$ cat config.mk
export PLATFORM = asap7
export DESIGN_NAME = fifo_rd_packer
export DESIGN_NICKNAME = d
export VERILOG_FILES = /design/src/rtl/fifo_rd_packer.sv
export SDC_FILE = /design/constraint.sdc
export NUM_CORES = 1
export LEC_CHECK = 0
export ABC_AREA = 0
export BUFFER_PORTS_ARGS = -buffer_cell BUFx2_ASAP7_75t_R
export CORE_ASPECT_RATIO = 1.1
export CORE_MARGIN = 1.2
export CORE_UTILIZATION = 30
export CORNER = WC
export DETAILED_ROUTE_END_ITERATION = 6
export SLEW_MARGIN = 10
export SYNTH_ARGS = -nofsm -noshare
export SYNTH_HDL_FRONTEND = slang
export SYNTH_SLANG_ARGS = --single-unit
$ cat constraint.sdc
# times in ps, capacitances in fF
create_clock -name clk -period 400 [get_ports clk]
set_clock_uncertainty 10 [all_clocks]
set_input_delay 60 -clock clk [delete_from_list [all_inputs] [get_ports clk]]
set_output_delay 60 -clock clk [all_outputs]
set_load 2 [all_outputs]
$ cat src/rtl/fifo_rd_packer.sv
// Read-side byte packer for the 16x8 sync FIFO: pops bytes, packs PACK of them per word,
// and emits words on a valid/ready stream. Optional partial-word flush: define PACK_TIMEOUT_EN.
module fifo_rd_packer #(
  parameter int W_DATA  = 8,
  parameter int PACK    = 4,
  parameter int TIMEOUT = 16
) (
  input  logic                     clk,
  input  logic                     rst_n,
  input  logic                     fifo_empty,
  output logic                     fifo_pop,
  input  logic [W_DATA-1:0]        fifo_rdata,
  output logic [W_DATA*PACK-1:0]   out_data,
  output logic [PACK-1:0]          out_keep,
  output logic                     out_valid,
  input  logic                     out_ready
);

  localparam int CW = $clog2(PACK + 1);
  localparam logic [CW-1:0] PACK_C = CW'(PACK);

  // Same encoding as the FIFO's pop request type.
  typedef enum logic {NO_POP = 1'b0, POP = 1'b1} pop_e_t;

  logic [W_DATA*PACK-1:0] acc_q, acc_d;
  logic [CW-1:0]          cnt_q, cnt_d;
  logic                   inflight_q, inflight_d;
  logic [W_DATA*PACK-1:0] out_data_q, out_data_d;
  logic [PACK-1:0]        out_keep_q, out_keep_d;
  logic                   out_valid_q, out_valid_d;

  logic                   hold;
  logic                   out_free;
  logic                   xfer;
  logic                   room;
  logic [CW:0]            fill;
  logic                   partial;
  pop_e_t                 pop_sel;

  assign hold     = (cnt_q == PACK_C);
  assign out_free = !out_valid_q || out_ready;
  assign xfer     = hold && out_free;
  assign fill     = {1'b0, cnt_q} + {{CW{1'b0}}, inflight_q};
  assign room     = (fill < (CW+1)'(PACK));

`ifdef PACK_TIMEOUT_EN
  logic [7:0] idle_q, idle_d;
  logic       idle_cond;

  assign idle_cond = (cnt_q != '0) && !hold && !inflight_q && fifo_empty;
  assign partial   = (idle_q == 8'(TIMEOUT)) && out_free;

  // Saturate so a flush blocked by backpressure still fires once the output frees up.
  always_comb begin
    idle_d = 8'd0;
    if (idle_cond && !partial) begin
      if (idle_q == 8'(TIMEOUT)) idle_d = idle_q;
      else                       idle_d = idle_q + 8'd1;
    end
  end

  always_ff @(posedge clk or negedge rst_n) begin
    if (!rst_n) idle_q <= 8'd0;
    else        idle_q <= idle_d;
  end
`else
  logic [7:0] unused_timeout;
  assign unused_timeout = 8'(TIMEOUT);
  assign partial        = 1'b0;
`endif

  always_comb begin
    pop_sel = NO_POP;
    if (rst_n && !fifo_empty && !partial && (xfer || room)) pop_sel = POP;
  end

  assign fifo_pop   = (pop_sel == POP);
  assign inflight_d = fifo_pop;

  // Accumulator: clear on a word leaving, then land the returning byte in lane cnt.
  always_comb begin
    acc_d = acc_q;
    cnt_d = cnt_q;
    if (xfer || partial) begin
      acc_d = '0;
      cnt_d = '0;
    end
    if (inflight_q) begin
      for (int i = 0; i < PACK; i++) begin
        if (cnt_q == CW'(i)) acc_d[i*W_DATA +: W_DATA] = fifo_rdata;
      end
      cnt_d = cnt_q + CW'(1);
    end
  end

  always_comb begin
    out_data_d  = out_data_q;
    out_keep_d  = out_keep_q;
    out_valid_d = out_valid_q;
    if (xfer) begin
      out_data_d  = acc_q;
      out_keep_d  = {PACK{1'b1}};
      out_valid_d = 1'b1;
    end else if (partial) begin
      for (int i = 0; i < PACK; i++) begin
        out_keep_d[i]                  = (CW'(i) < cnt_q);
        out_data_d[i*W_DATA +: W_DATA] = (CW'(i) < cnt_q) ? acc_q[i*W_DATA +: W_DATA] : '0;
      end
      out_valid_d = 1'b1;
    end else if (out_valid_q && out_ready) begin
      out_valid_d = 1'b0;
    end
  end

  always_ff @(posedge clk or negedge rst_n) begin
    if (!rst_n) begin
      acc_q       <= '0;
      cnt_q       <= '0;
      inflight_q  <= 1'b0;
      out_data_q  <= '0;
      out_keep_q  <= '0;
      out_valid_q <= 1'b0;
    end else begin
      acc_q       <= acc_d;
      cnt_q       <= cnt_d;
      inflight_q  <= inflight_d;
      out_data_q  <= out_data_d;
      out_keep_q  <= out_keep_d;
      out_valid_q <= out_valid_d;
    end
  end

  assign out_data  = out_data_q;
  assign out_keep  = out_keep_q;
  assign out_valid = out_valid_q;

endmodule
# Word level (Yosys, flattened, before mapping)
# Cells that the tools add are included.
word_totals:
  register_bits: 73
  output_inout_bits: 38
  input_bits: 12
op_classes:
  n_reduce_logical: 11
  add_sub_neg: 2
  mux: 13
  magnitude_cmp: 1
  eq_ne: 4
ops:
  columns: ["cell", "count"]
  rows:
  - ["32-bit 2-to-1 mux", 3]
  - ["8-bit 2-to-1 mux", 4]
  - ["3-bit by 2-bit == test with 1-bit output (second input constant)", 2]
  - ["3-bit 2-to-1 mux", 2]
  - ["3-bit by 1-bit adder with 4-bit output", 1]
  - ["1-bit logical AND", 4]
  - ["4-bit by 3-bit less-than comparator with 1-bit output (second input constant)", 1]
  - ["4-bit 2-to-1 mux", 1]
  - ["2-bit nonzero test", 2]
  - ["3-bit by 1-bit adder with 3-bit output (second input constant)", 1]
  - ["3-bit by 1-bit == test with 1-bit output (second input constant)", 1]
  - ["3-bit == test (second input constant)", 1]
  - ["3-bit zero test", 1]
  - ["1-bit 2-to-1 mux", 3]
  - ["1-bit zero test", 2]
  - ["1-bit logical OR", 2]

# Depth between registers and ports, before layout
logic_depth:
  depth_word: 6
  mapped_depth: 6
  mapped_depth_nobuf: 3

# Worst setup path before layout
# No wires, ideal clock.
synth_timing:
  kind: "register to output"
  startpoint: "register cnt_q[1]"
  endpoint: "output fifo_pop"
  path_stages_with_launch: 5
  path_slack_ps: 46.8
  arrival_ps: 283.2
  path_cell_list: "DFFASRHQNx1 -> NAND2x1 -> OR3x1 -> BUFx6f -> AOI211x1"
synth_via:
  elab_chain_len: 5
synth_lines:
  columns: ["element", "line", "source"]
  rows:
  - ["start: declaration", "26", "logic [CW-1:0] cnt_q, cnt_d;"]
  - ["start signal: assignment", "125", "cnt_q <= cnt_d;"]
  - ["3-bit by 1-bit adder with 4-bit output / 3-bit == test (equally long branches)", "43, 40", null]
  - ["4-bit by 3-bit less-than comparator with 1-bit output / 1-bit logical AND (equally long branches)", "44, 42", null]
  - ["1-bit logical OR *", "74", "if (rst_n && !fifo_empty && !partial && (xfer || room)) pop_sel = POP;"]
  - ["1-bit logical AND *", "74", null]
  - ["1-bit 2-to-1 mux *", "74", null]
  - ["end: declaration", "11", "output logic fifo_pop,"]
# Mark *: on every way between the ends. The rest lies on a longest branch, timed or not.

# Final worst setup path
# Same ends and word-level chain as after synthesis.

==> summary.txt <==
Hold path
  – Hold/Removal Path Class: in -> reg

Power and ir drop
  – Peak VDD IR: ~2.2 mV
  – Leak: roughly 550 nW
  – Power Dens Cells: 11900 nW/um2

Worst setup path
  – R2r setup slk: around 8.6 ps
  – Worst Setup End Kind: output port
  – CP required: 330 ps
  – Critical path type: reg -> out
  – Critical path fanouts, max: 3
  – Startpoint Class: flop
  – CP arrival: about 370 ps

Detailed routing
  – DRT iter0 DRCs: 39
  – TritonRoute pass-1 iters: 3
  – M3 WL: ~520 um
  – Vias per inst: roughly 6.0
  – Drt drc: 0
  – Final wirelength: slightly above 1000 um
  – Wl on M2: ~390 um
  – Antenna-violating nets left: 0
  – M4 WL: about 66 um
  – Via count: 3368
  – Per-cell routed wire length: around 1.8 um

Clock network
  – Root buf cell: BUFx4
  – H-tree Lvls: 3
  – Maximum clock path buffer count: 2
  – CTS buffer count: 9
  – Worst-path clk slew: around 34 ps
  – Clk Latency, worst-skew pair: between 90 and 100 ps
  – Clock sinks: 70
  – CTS tree: done

Yosys
  – Top_reg_cell synth: DFFASRHQNx1
  – Gate Count Post-Synth: between 300 and 400
  – Synth unique cells: 25
  – Synth top area share: 49.5%
  – Sequential area share after synthesis: approximately 50%
  – Yosys reg bits: 70
  – Yosys top cell by area: DFFASRHQNx1
  – Post-synthesis async set-or-reset flop share: 100%
  – Cell area after synthesis: about 54 um2
  – Top cells by count, synth: 70 x DFFASRHQNx1, 69 x INVx1, 48 x AND4x1
  – Synth area leaders: DFFASRHQNx1 50%, AO31x2 14%, AND4x1 9.1%, AOI21x1 7.0%, INVx1 5.6%
  – Synth Warn #: 1
  – Mapped Avg Cell Area: about 0.16 um2
  – Most common cell in the netlist: DFFASRHQNx1

Cells and area
  – Fillers: 848
  – Nets: around 470
  – Post-layout util: between 30% and 40%
  – Area grow syn2layout: 20.4%
  – N_diodes: 0
  – Fin cells: roughly 560
  – Layout cell share with drive strength beyond 1: a little under a third

Floorplanning
  – Die area: 249 um2
  – Die Span Y: between 15 and 20 um
  – Initial Util: 30.7%
  – # IOs: 50
  – Die X: around 15 um
  – Number of placement rows: 51
  – Core area: between 150 and 200 um2

Place
  – Dpl cells: 533
  – DP HPWL: about 750 um
  – Placer Congestion: around 0.51
  – Post-Place Worst Slack: between 20 and 25 ps
  – Number of port buffers: roughly 50

Timing
  – Achievable clock frequency: between 2 and 2.5 GHz
  – Setup TNS: -35.8 ps
  – Relative slew slack: a little under two fifths
  – Hold WS: around 8.8 ps
  – Max-slew violation count: 0
  – Period utilization: 109%
  – Crit path time final: 436 ps
  – Endpoints failing setup: 1
  – Worst Max-Slew Pin Slew: approximately 200 ps
  – RSZ-0062 raised after global routing: yes
  – Final hold vios: 0
  – Worst setup margin: -35.8 ps

Global routing
  – GRT Total Usage: slightly above 5%
  – First-pass GRT wire length: between 1500 and 2000 um
  – Number of global-route vias before repair: 3288
  – GRT overflow: 0
  – Largest net degree at the start of global routing: 71

Run status
  – Outcome: finished with violations
  – Failing checks: negative setup slack

Flow run
  – Max cap viols: 0
-- metal layers --
layer  vias up  part of all wire [%]  global-route usage (%)
M1        1316                     -                       -
M2        1845                    38                    10.9
M6           0                     0                       0
M5           0                   3.3                    1.90
M3         165                    52                    10.7
M7           -                     0                       0
M4          42                   6.5                    1.49
-- layout make-up --
| class | instances | area, um2 | area share (%) |
|---|---|---|---|
| inverters | 71 | 3.13 | 4.86 |
| clock inverters | 2 | 0.160 | 0.249 |
| well taps | 102 | 2.97 | 4.61 |
| tie cells | 70 | 3.06 | 4.75 |
| clock buffers | 14 | 1.62 | 2.51 |
| flip-flops and latches | 70 | 26.5 | 41.1 |
| multi-input cells | 148 | 20.2 | 31.4 |
| repair buffers | 85 | 6.78 | 10.5 |
-- worst max-delay path, stage by stage, from the launching register on --
cell and delay (ps):
DFFASRHQNx1 108, BUFx3 44, NOR2x2 17, AO21x1 31
AOI211x1 34, BUFx3 41
-- logic make-up after synthesis --
family | Yosys count | synth area share, %
xor gates and xnor gates | 3 | 0.898
AOI/OAI and AO/OA | 69 | 21.9
and+or+nand+nor | 76 | 14.8
other | 1 | 0.0817
DFF | 70 | 49.5
buffers and inverters | 107 | 12.8
-- cells in the final DEF (no fill, tap or decap), types with 2 or more instances in the layout --
cell / n
NOR2x1: 2
INVx2: 2
OR4x2: 2
DFFASRHQNx1: 70
OR3x1: 2
AOI21x1: 32
INVx1: 69
AO21x1: 3
BUFx3: 7
BUFx8: 2
AO31x2: 32
BUFx6f: 6
AND5x1: 16
AND4x1: 48
BUFx4: 9
BUFx2: 73
XNOR2x2: 2
TIEHIx1: 70
-- through the flow --
step	instance area (um2)	power, mW
after floorplan	56.6	0.582
after global placement	61.6	0.642
after detailed placement	61.6	0.648
after CTS	64.1	0.769
after global routing	64.5	0.801
final	64.5	0.770
-- report_power, final --
part,total (mW),internal [mW],switching (mW)
clock network,0.113,0.0584,0.0548
registers,0.316,0.265,0.0503
logic,0.341,0.157,0.183
total,0.770,0.481,0.288
-- worst paths after layout --
| check | end | cells after the start | startpoint |
|---|---|---|---|
| max in group asynchronous | acc_q[6]$_DFF_PN0_ | 2 | rst_n |
| min in group asynchronous | out_data[27]$_DFFE_PN0P_ | 2 | rst_n |
| worst max register to register | out_data[7]$_DFFE_PN0P_ | 6 | cnt_q[0]$_DFFE_PN0P_ |
| worst max-delay path | fifo_pop | 5 | cnt_q[1]$_DFFE_PN0P_ |
| worst min-delay path | acc_q[31]$_DFF_PN0_ | 3 | fifo_rdata[7] |
| worst min register to register | out_data[14]$_DFFE_PN0P_ | 1 | out_data[14]$_DFFE_PN0P_ |
-- state kept, by name, summed over array words and instances, names as in the netlist --
| register | cells |
|---|---|
| acc_q | 32 |
| cnt_q | 3 |
| out_keep | 1 |
| inflight_q | 1 |
| out_valid | 1 |
| out_data | 32 |
-- repair_timing --
action                                  in CTS  in global routing
resized for setup                            1                  5
endpoints found under the setup margin       1                  9
cloned                                       0                  0
setup buffers                                6                  3
hold endpoints to repair                     1                  1
hold buffers                                 3                  1
Note: power is estimated with default switching activity, not from simulation.
